[src/rtl/mem_arbiter.sv]
// Arbitrates instruction (read-only) and data ports onto one memory port; alternates grants under contention.
// Latency: request in IDLE -> strobe next cycle -> port Done one cycle after m_Done; requesters stall until their Done.
module mem_arbiter #(
  parameter int TIMEOUT = 64
) (
  input  logic        clk,
  input  logic        rst,
  input  logic [15:0] i_Addr,
  input  logic        i_Rd,
  output logic [15:0] i_DataOut,
  output logic        i_Done,
  output logic        i_Stall,
  output logic        i_err,
  input  logic [15:0] d_Addr,
  input  logic [15:0] d_DataIn,
  input  logic        d_Rd,
  input  logic        d_Wr,
  output logic [15:0] d_DataOut,
  output logic        d_Done,
  output logic        d_Stall,
  output logic        d_err,
  output logic [15:0] m_Addr,
  output logic [15:0] m_DataIn,
  output logic        m_Rd,
  output logic        m_Wr,
  input  logic [15:0] m_DataOut,
  input  logic        m_Done,
  input  logic        m_err
);
  typedef enum logic [1:0] {S_IDLE, S_ISSUE, S_WAIT, S_RESP} state_t;
  typedef enum logic {OWN_I = 1'b0, OWN_D = 1'b1} owner_t;

  localparam logic [7:0] LP_CNT_MAX = 8'(TIMEOUT - 1);

  state_t      r_state;
  owner_t      r_owner;
  owner_t      r_last;
  logic [7:0]  r_cnt;
  logic        r_err;
  logic [15:0] r_addr;
  logic [15:0] r_wdata;
  logic [15:0] r_i_data;
  logic [15:0] r_d_data;
  logic        r_m_rd;
  logic        r_m_wr;
  logic        r_i_done;
  logic        r_d_done;

  logic w_i_req;
  logic w_d_req;
  logic w_d_bad;
  logic w_grant_i;

  // A data port asserting both read and write is not a legal requester.
  assign w_i_req   = i_Rd;
  assign w_d_req   = d_Rd ^ d_Wr;
  assign w_d_bad   = d_Rd & d_Wr;
  assign w_grant_i = w_i_req && (!w_d_req || (r_last == OWN_D));

  always_ff @(posedge clk or negedge rst) begin
    if (!rst) begin
      r_state  <= S_IDLE;
      r_owner  <= OWN_I;
      r_last   <= OWN_I;
      r_cnt    <= 8'd0;
      r_err    <= 1'b0;
      r_addr   <= 16'd0;
      r_wdata  <= 16'd0;
      r_i_data <= 16'd0;
      r_d_data <= 16'd0;
      r_m_rd   <= 1'b0;
      r_m_wr   <= 1'b0;
      r_i_done <= 1'b0;
      r_d_done <= 1'b0;
    end else begin
      r_m_rd   <= 1'b0;
      r_m_wr   <= 1'b0;
      r_i_done <= 1'b0;
      r_d_done <= 1'b0;
      case (r_state)
        S_IDLE: begin
          if (w_grant_i) begin
            r_owner <= OWN_I;
            r_addr  <= i_Addr;
            r_m_rd  <= 1'b1;
            r_state <= S_ISSUE;
          end else if (w_d_req) begin
            r_owner <= OWN_D;
            r_addr  <= d_Addr;
            r_wdata <= d_DataIn;
            r_m_rd  <= d_Rd;
            r_m_wr  <= d_Wr;
            r_state <= S_ISSUE;
          end else if (w_d_bad) begin
            r_owner  <= OWN_D;
            r_err    <= 1'b1;
            r_d_done <= 1'b1;
            r_state  <= S_RESP;
          end
        end
        S_ISSUE: begin
          r_last  <= r_owner;
          r_cnt   <= 8'd0;
          r_state <= S_WAIT;
        end
        S_WAIT: begin
          if (m_Done) begin
            if (r_owner == OWN_I) r_i_data <= m_DataOut;
            else                  r_d_data <= m_DataOut;
            r_err    <= m_err;
            r_i_done <= (r_owner == OWN_I);
            r_d_done <= (r_owner == OWN_D);
            r_state  <= S_RESP;
          end else if (m_err || (r_cnt == LP_CNT_MAX)) begin
            r_err    <= 1'b1;
            r_i_done <= (r_owner == OWN_I);
            r_d_done <= (r_owner == OWN_D);
            r_state  <= S_RESP;
          end else begin
            r_cnt <= r_cnt + 8'd1;
          end
        end
        default: begin
          r_err   <= 1'b0;
          r_state <= S_IDLE;
        end
      endcase
    end
  end

  assign m_Addr    = r_addr;
  assign m_DataIn  = r_wdata;
  assign m_Rd      = r_m_rd;
  assign m_Wr      = r_m_wr;
  assign i_Done    = r_i_done;
  assign d_Done    = r_d_done;
  assign i_err     = r_i_done & r_err;
  assign d_err     = r_d_done & r_err;
  assign i_DataOut = r_i_data;
  assign d_DataOut = r_d_data;

  assign i_Stall = i_Rd && !((r_state == S_RESP) && (r_owner == OWN_I));
  assign d_Stall = (d_Rd || d_Wr) && !((r_state == S_RESP) && (r_owner == OWN_D));
endmodule
[config.mk]
export PLATFORM = asap7
export DESIGN_NAME = mem_arbiter
export DESIGN_NICKNAME = d
export VERILOG_FILES = /design/src/rtl/mem_arbiter.sv
export SDC_FILE = /design/constraint.sdc
export NUM_CORES = 1
export LEC_CHECK = 0
export BUFFER_PORTS_ARGS = -buffer_cell BUFx2_ASAP7_75t_R
export CORE_ASPECT_RATIO = 1.5
export CORE_MARGIN = 2
export CORE_UTILIZATION = 57
export CORNER = BC
export DETAILED_ROUTE_END_ITERATION = 8
export PLACE_DENSITY_LB_ADDON = 0.05
export RECOVER_POWER = 50
export SLEW_MARGIN = 30
export SYNTH_ARGS = -nofsm -noshare
export SYNTH_HDL_FRONTEND = slang
export SYNTH_SLANG_ARGS = --single-unit
[constraint.sdc]
# times in ps, capacitances in fF
create_clock -name clk -period 542 [get_ports clk]
set_input_delay 108.4 -clock clk [delete_from_list [all_inputs] [get_ports clk]]
set_output_delay 108.4 -clock clk [all_outputs]
set_load 3 [all_outputs]
==> results.yml, run 1 <==
synth:
  syn_area_per_cell_um2: 0.144
  postSynthCellCount: 406
  netlist_top_cells_count: "INVx1 (86), DFFASRHQNx1 (81), NOR2x1 (52), AO21x1 (43), NAND2x1 (23)"
  synthTopCellsByArea: "DFFASRHQNx1 (53%), NOR2x1 (7.8%), AO21x1 (6.4%), INVx1 (6.4%), AOI22x1 (4.0%)"
  synth.most_common_cell: "INVx1"
  yosys.area.top_type: "DFFASRHQNx1"
  synth_flop_cell: "DFFASRHQNx1"
  synth_warnings: 1
  synth_area_um2: 58.4
  ys_ff_latch: 81
  synth_top_area_share_pct: 52.5
  seq_area_frac_synth_pct: 52.5
  synth_cell_types: 33
  async_flop_share_pct: 100
setup_path:
  critical_path.top_delay_family: "compound AO/OA/AOI/OAI gates"
  cpPeakStageDelay_ps: 66
  critPathRequiredTime_ps: 575
  path_buf_inv: 1
  crit_type: "in -> reg"
  critPathArrivalTime_ps: 320
  cpMaxStageDelayCell: "AO21x1"
  crit_chain: "BUFx2 -> XOR2x1 -> AO21x1 -> AND3x4 -> NAND2x1 -> OA21x2"
  start_kind: "primary input"
  cp_max_fo: 32
  end_kind: "flop"
drt:
  drtIter0Drc: 118
  wl_per_cell_um: 1.83
  drt_first_pass_iters: 3
  vias_per_cell: 5.93
  final_antenna_net_count: 0
  dr_total_vias: 4250
  routed_wl_mm: 1.31
  drc: 0
final_layout:
  antenna_cells: 0
  drive_gt1_share_pct: 32.1
  syn2layout_area_growth_pct: 28.0
  nets: 694
  fin_cells: 717
  nFillCells: 538
clock_tree:
  cts_resized: 0
  clock-sinks: 81
  clockRootBuffer: "BUFx4"
  postCtsSetupBuffers: 0
  cts_buffers: 9
  htree_levels: 3
  cts_tree: "done"
  path_clk_slew_ps: 18
  clkLatencyLatePin_ps: 47
  clk_path_buf_depth: 2
  hold_buffers: 0
run:
  cap_violations: 0
sta:
  fin_crit_sh_pct: 52.9
  final-hold-violation-count: 0
  fmax_ghz: 3.49
  slew_headroom_pct: 31.9
  rsz0062_at_grt: "false"
  period_minus_slack_ps: 287
  finClkSkew_ps: 2.71
  tns_ps: 0
  worst_slack_ps: 255
  worst_slew_pin_slew_ps: 218
  finalSetupViolCount: 0
  slew_viol_final: 0
grt:
  grt_max_degree: 50
  grt_pass1_wl_mm: 2.08
  grt-ovfl-total: 0
  grt_pass1_vias: 4167
  grtUsageTotal_pct: 8.07
floorplanning:
  io_pins: 143
  die_y_um: 16.4
  die_w_um: 12.3
  initial_core_util_pct: 58.6
  die_area_um2: 201
  rows: 45
  coreArea_um2: 99.7
place:
  portBuffers: 142
  dp_cells: 700
  preCtsSetupSlack_ps: 207
  routabilityCongestion: 0.549
  place_hpwl_mm: 1.03
power_and_ir_drop:
  total_power_w: 0.00116
  peakVddDrop_mv: 3.05
  powerDensity_mw_per_mm2: 15500
  leakage_nw: 32.4
min_path:
  hp-class: "reg -> reg"
outcome:
  outcome: "finished, final reports clean"
-- cell usage in the layout, fill, tap and decap left out, drive strengths merged --
master,netlist,layout
AND2,9,9
AND3,10,10
AND4,1,1
AO21,58,58
AO31,1,1
AO32,5,5
AOI21,17,17
AOI22,16,16
BUF,20,159
DFFASRHQN,81,81
INV,87,89
NAND2,24,24
NOR2,52,52
OA21,6,6
OA211,1,1
OA22,1,1
OA31,1,1
OAI21,5,5
OAI22,1,1
OR2,3,3
OR3,2,2
OR4,3,3
TIEHI,1,81
XOR2,1,1
-- layer usage --
metal  routed length (um)  vias to the layer above  track usage [%]  share of wire [%]
M7                      0                        -                0                  0
M4                    172                       96             4.52                 13
M1                      -                     1626                -                  -
M3                    598                      300             15.0                 46
M2                    404                     2228             15.3                 31
M5                    133                        0             5.31                 10
M6                      0                        0                0                  0
-- worst paths after layout --
| check | start | end | slack [ps] | cells after the start |
|---|---|---|---|---|
| setup reg to reg | r_state[1]$_DFFE_PN0P_ | i_DataOut[6]$_DFFE_PN0P_ | 272 | 5 |
| min in group asynchronous | rst | m_Addr[13]$_DFFE_PN0P_ | 72 | 1 |
| hold / removal | m_Addr[10]$_DFFE_PN0P_ | m_Addr[10]$_DFFE_PN0P_ | 38 | 1 |
| max in group asynchronous | rst | r_owner$_DFFE_PN0P_ | 340 | 2 |
| hold reg to reg | m_Addr[10]$_DFFE_PN0P_ | m_Addr[10]$_DFFE_PN0P_ | 38 | 1 |
| setup / recovery | d_Wr | m_DataIn[3]$_DFFE_PN0P_ | 255 | 6 |
-- sequential cells by signal, indices dropped and copies added (netlist names) --
signal,cells
d_DataOut,16
d_Done,1
i_DataOut,16
i_Done,1
m_Addr,16
m_DataIn,16
m_Rd,1
m_Wr,1
r_cnt,8
r_err,1
r_last,1
r_owner,1
r_state,2
-- through the flow --
stage | instance area [um2] | hold WS (ps) | utilization (%)
2_1_floorplan | 61.9 | 37.2 | -
3_3_place_gp | 73.1 | 38.1 | 73.3
3_5_place_dp | 73.1 | 38.4 | 73.3
4_1_cts | 74.7 | 38.5 | 74.9
5_1_grt | 74.8 | 39.3 | 75.0
6_report | 74.8 | 38.3 | 75.0
-- area by class of cell --
cell class / instances / area [um2] / area share [%]
Tap cell: 90 / 2.62 / 3.51
Sequential cell: 81 / 30.7 / 41.0
Multi-Input combinational cell: 217 / 21.7 / 29.0
Timing Repair Buffer: 146 / 10.8 / 14.4
Clock inverter: 2 / 0.146 / 0.195
Tie cell: 81 / 3.54 / 4.73
Inverter: 87 / 3.82 / 5.11
Clock buffer: 13 / 1.47 / 1.97
-- report_power, final --
group	total (W)	internal, W	switching, W
logic	0.000563	0.000260	0.000303
registers	0.000456	0.000367	0.0000885
clock network	0.000142	0.0000669	0.0000747
-- cells by family (layout without fill, tap and decap cells) --
group           Yosys count  in the layout  share of synthesized area, %
other cells               1             81                        0.0749
compound gates          112            112                          21.0
simple gates            104            104                          16.2
buf+inv                 107            248                          9.93
flops                    81             81                          52.5
xor+xnor                  1              1                         0.299
Note: power is estimated with default switching activity, not from simulation.
==> run 2, diff against run 1 <==
--- a/config.mk
+++ b/config.mk
@@ -8,7 +8,7 @@
 export BUFFER_PORTS_ARGS = -buffer_cell BUFx2_ASAP7_75t_R
 export CORE_ASPECT_RATIO = 1.5
 export CORE_MARGIN = 2
-export CORE_UTILIZATION = 57
+export CORE_UTILIZATION = 53
 export CORNER = BC
 export DETAILED_ROUTE_END_ITERATION = 8
 export PLACE_DENSITY_LB_ADDON = 0.05
==> constraint.sdc (replaced) <==
# times in ps, capacitances in fF
create_clock -name clk -period 270 [get_ports clk]
set_input_delay 54 -clock clk [delete_from_list [all_inputs] [get_ports clk]]
set_output_delay 54 -clock clk [all_outputs]
set_load 3 [all_outputs]
==> results.yml, run 2 (synthesis gave the netlist of run 1 again) <==
power_and_ir_drop:
  leakage_nw: 32.7
  peakVddDrop_mv: 5.82
  powerDensity_mw_per_mm2: 31300
place:
  preCtsSetupSlack_ps: 54.5
  dp_cells: 707
  routabilityCongestion: 0.582
  place_hpwl_mm: 1.07
  portBuffers: 142
floorplanning:
  die_w_um: 12.6
  io_pins: 143
  coreArea_um2: 108
  die_area_um2: 212
  initial_core_util_pct: 54.3
  rows: 47
  die_y_um: 16.9
drt:
  drc: 0
  dr_total_vias: 4242
  dr.max_layer_used: "M5"
  drtIter0Drc: 113
  m4RoutedLength_um: 169
  drt_first_pass_iters: 4
  wl_m3_um: 612
  wl_m2_um: 430
  wl_per_cell_um: 1.86
  final_antenna_net_count: 0
  vias_per_cell: 5.87
  routed_wl_mm: 1.35
final_layout:
  nets: 695
  layout_common_cells: "BUFx2 (145), INVx1 (86), DFFASRHQNx1 (81), TIEHIx1 (81), NOR2x1 (52)"
  multiInputGateArea_um2: 21.9
  antenna_cells: 0
  register_area_um2: 30.7
  syn2layout_area_growth_pct: 29.0
  fin_cells: 723
  nFillCells: 599
  final_common_cell: "BUFx2"
  drive_gt1_share_pct: 32.4
sta:
  slew_viol_final: 0
  finClkSkew_ps: 3.20
  slew_headroom_pct: 55.2
  finalSetupViolCount: 0
  fin_crit_sh_pct: 85.0
  fmax_ghz: 4.36
  period_minus_slack_ps: 229
  rsz0062_at_grt: "false"
  worst_slack_ps: 40.6
  tns_ps: 0
  final-hold-violation-count: 0
  worst_slew_pin_slew_ps: 143
clock_tree:
  cts_buffers: 9
  clock-sinks: 81
  postCtsSetupBuffers: 0
  path_clk_slew_ps: 19
  cts_resized: 0
  clk_path_buf_depth: 2
  htree_levels: 3
  clkLatencyLatePin_ps: 48
  clockRootBuffer: "BUFx4"
  cts_tree: "done"
  hold_buffers: 0
run:
  cap_violations: 0
setup_path:
  crit_type: "reg -> out"
  start_kind: "flop"
  end_kind: "output pin"
  critPathRequiredTime_ps: 216
  r2r_setup_slack_ps: 57
  cpMaxStageDelayCell: "DFFASRHQNx1"
  critPathArrivalTime_ps: 175
  crit_chain: "OR2x2 -> OA22x2 -> BUFx2"
  cp_max_fo: 9
  cpPeakStageDelay_ps: 66
grt:
  grt_pass1_vias: 4129
  grt-ovfl-total: 0
  grtUsageTotal_pct: 7.68
  grt_max_degree: 41
  grt_pass1_wl_mm: 2.10
outcome:
  outcome: "finished, final reports clean"
min_path:
  hp-class: "in -> async"
==> run 2: layout make-up <==
| cell class | instances | share of cell area [%] |
|---|---|---|
| inverters | 87 | 5.07 |
| clock buffers | 13 | 2.22 |
| repair buffers | 147 | 14.3 |
| clock inverters | 3 | 0.329 |
| flip-flops and latches | 81 | 40.7 |
| tie cells | 81 | 4.70 |
| multi-input cells | 217 | 29.0 |
| well taps | 94 | 3.63 |
==> run 2: worst max-delay path: cells and delay by family (launching register included) <==
| kind | cells | cell delay [ps] |
|---|---|---|
| AOI/OAI and AO/OA | 1 | 19 |
| buffers and inverters | 1 | 17 |
| DFF | 1 | 66 |
| and+or+nand+nor | 1 | 26 |
==> run 2: final timing paths <==
kind,start,cells after the start,to
min reg2reg,m_Addr[3]$_DFFE_PN0P_,1,m_Addr[3]$_DFFE_PN0P_
min in group clk,d_DataIn[1],2,m_DataIn[1]$_DFFE_PN0P_
max reg2reg,r_state[1]$_DFFE_PN0P_,6,d_DataOut[6]$_DFFE_PN0P_
max in group asynchronous,rst,2,i_DataOut[1]$_DFFE_PN0P_
min,rst,1,r_cnt[6]$_DFFE_PN0P_
max,r_state[1]$_DFFE_PN0P_,3,d_Stall
==> run 2: power breakdown <==
group	internal, W	switching, W	leakage [nW]
clock network	0.000161	0.000158	1.55
logic	0.000514	0.000611	21.9
registers	0.000737	0.000178	9.34
total	0.00141	0.000947	32.7
==> run 2: per-layer routing <==
layer	vias to the layer above	track usage (%)
M7	-	0
M2	2220	14.3
M1	1629	-
M5	0	4.98
M4	93	4.50
M6	0	0
M3	300	14.3
==> run 2: metrics by stage <==
stage	utilization [%]	hold WS, ps	cell area [um2]	total power [W]
5_1_grt	70.1	14.4	75.4	0.00244
3_3_place_gp	68.4	38.2	73.6	0.00204
4_1_cts	70.2	16.0	75.5	0.00238
6_report	70.1	16.6	75.4	0.00236
3_5_place_dp	68.4	38.5	73.6	0.00206
2_1_floorplan	-	37.1	61.9	0.00175
==> run 3, diff against run 2 <==
==> constraint.sdc (replaced) <==
# times in ps, capacitances in fF
create_clock -name clk -period 235 [get_ports clk]
set_input_delay 47 -clock clk [delete_from_list [all_inputs] [get_ports clk]]
set_output_delay 47 -clock clk [all_outputs]
set_load 3 [all_outputs]
==> results.yml, run 3 (synthesis gave the netlist of run 1 again) <==
outcome:
  outcome: "finished, final reports clean"
floorplanning:
  die_area_um2: 212
  initial_core_util_pct: 54.3
  rows: 47
  die_w_um: 12.6
  die_y_um: 16.9
  io_pins: 143
  coreArea_um2: 108
clock_tree:
  postCtsSetupBuffers: 0
  hold_buffers: 0
  path_clk_slew_ps: 19
  clkLatencyLatePin_ps: 47
  clock-sinks: 81
  cts_tree: "done"
  cts_resized: 0
  clk_path_buf_depth: 2
  htree_levels: 3
  clockRootBuffer: "BUFx4"
  cts_buffers: 9
grt:
  grt_pass1_vias: 4116
  grt-ovfl-total: 0
  grt_pass1_wl_mm: 2.07
  grt_max_degree: 52
  grtUsageTotal_pct: 7.54
final_layout:
  antenna_cells: 0
  nets: 700
  layout_common_cells: "BUFx2 (149), INVx1 (86), DFFASRHQNx1 (81), TIEHIx1 (81), NOR2x1 (52)"
  nFillCells: 633
  syn2layout_area_growth_pct: 29.4
  drive_gt1_share_pct: 33.1
  final_common_cell: "BUFx2"
sta:
  fin_crit_sh_pct: 95.9
  slew_viol_final: 0
  rsz0062_at_grt: "false"
  finalSetupViolCount: 0
  tns_ps: 0
  worst_slack_ps: 9.54
  finClkSkew_ps: 2.52
  period_minus_slack_ps: 225
  slew_headroom_pct: 43.6
  worst_slew_pin_slew_ps: 180
  fmax_ghz: 4.44
  final-hold-violation-count: 0
drt:
  drtIter0Drc: 150
  dr_total_vias: 4248
  vias_per_cell: 5.84
  wl_per_cell_um: 1.81
  drt_first_pass_iters: 4
  routed_wl_mm: 1.32
  m4RoutedLength_um: 165
  final_antenna_net_count: 0
  wl_m2_um: 414
  drc: 0
  wl_m3_um: 599
setup_path:
  end_kind: "output pin"
  critPathRequiredTime_ps: 188
  path_buf_inv: 2
  cp_max_fo: 6
  cpMaxStageDelayCell: "DFFASRHQNx1"
  start_kind: "flop"
  critical_path.top_delay_family: "flip-flops"
  r2r_cells: 5
  startpoint: "r_state[1]$_DFFE_PN0P_"
  crit_chain: "BUFx3 -> OR2x2 -> OA22x2 -> BUFx2"
  path_depth: 4
  crit_end: "d_Stall"
  r2r_end: "r_cnt[4]$_DFFE_PN0P_"
  cpPeakStageDelay_ps: 52
  r2r_setup_slack_ps: 40
  r2r_start: "r_cnt[1]$_DFFE_PN0P_"
  critPathArrivalTime_ps: 178
  crit_type: "reg -> out"
power_and_ir_drop:
  switchingPower_w: 0.00108
  leakage_nw: 33.1
  p_comb_share_pct: 49.2
  p_sw_share_pct: 40.2
  p_seq_share_pct: 38.9
  peakVddDrop_mv: 7.48
  p_int_w: 0.00160
  clockPowerShare_pct: 11.9
  powerDensity_mw_per_mm2: 35400
place:
  portBuffers: 142
  preCtsSetupSlack_ps: 32.3
  routabilityCongestion: 0.575
  place_hpwl_mm: 1.05
run:
  cap_violations: 0
min_path:
  hp-class: "in -> reg"
[run 3: worst min path at each step]
stage                          startpoint  slack, ps  cells after the start                         to
finish                      m_DataOut[15]         11                      2  d_DataOut[15]$_DFFE_PN0P_
global route                  d_DataIn[0]          8                      2    m_DataIn[0]$_DFFE_PN0P_
CTS                           d_DataIn[1]          9                      2    m_DataIn[1]$_DFFE_PN0P_
detailed placement  m_Addr[2]$_DFFE_PN0P_         38                      1      m_Addr[2]$_DFFE_PN0P_
global placement    m_Addr[5]$_DFFE_PN0P_         38                      1      m_Addr[5]$_DFFE_PN0P_
floorplan                             rst         30                      0   d_DataOut[0]$_DFFE_PN0P_
[run 3: stage by stage]
step / hold WS (ps) / std cells / power (W) / utilization (%) / area, um2
finish: 10.8 / 728 / 0.00268 / 70.3 / 75.6
global route: 7.80 / 728 / 0.00278 / 70.3 / 75.6
floorplan: 30.1 / 486 / 0.00201 / - / 61.9
CTS: 9.21 / 728 / 0.00270 / 70.4 / 75.7
detailed placement: 38.4 / 712 / 0.00238 / 68.9 / 74.2
global placement: 38.0 / 712 / 0.00237 / 68.9 / 74.2
[run 3: worst reg2reg max path: stages (launching register included)]
cell	delay (ps)
DFFASRHQNx1	55
OR4x2	42
OA31x2	25
NAND2x2	23
AO32x1	27
AO21x2	13
[run 3: layout make-up]
type / count / area (um2) / area share (%)
Sequential cell: 81 / 30.7 / 40.6
Clock buffer: 14 / 1.44 / 1.91
Tie cell: 81 / 3.54 / 4.68
Multi-Input combinational cell: 217 / 21.9 / 28.9
Clock inverter: 2 / 0.146 / 0.193
Inverter: 87 / 3.82 / 5.05
Tap cell: 94 / 2.74 / 3.62
Timing Repair Buffer: 152 / 11.4 / 15.0
[run 3: power groups by stage]
stage,clock [W],combinational [W],sequential (W)
2_1_floorplan,0,0.000987,0.00102
3_3_place_gp,0,0.00132,0.00105
3_5_place_dp,0,0.00133,0.00105
4_1_cts,0.000323,0.00133,0.00104
5_1_grt,0.000336,0.00139,0.00106
6_report,0.000318,0.00132,0.00104
[run 3: metal layers]
layer	GRT usage (%)	part of all wire, %	vias to the layer above
M3	13.8	46	309
M4	4.52	13	89
M6	0	0	0
M7	0	0	-
M2	14.2	31	2210
M5	4.96	10	0
M1	-	-	1640
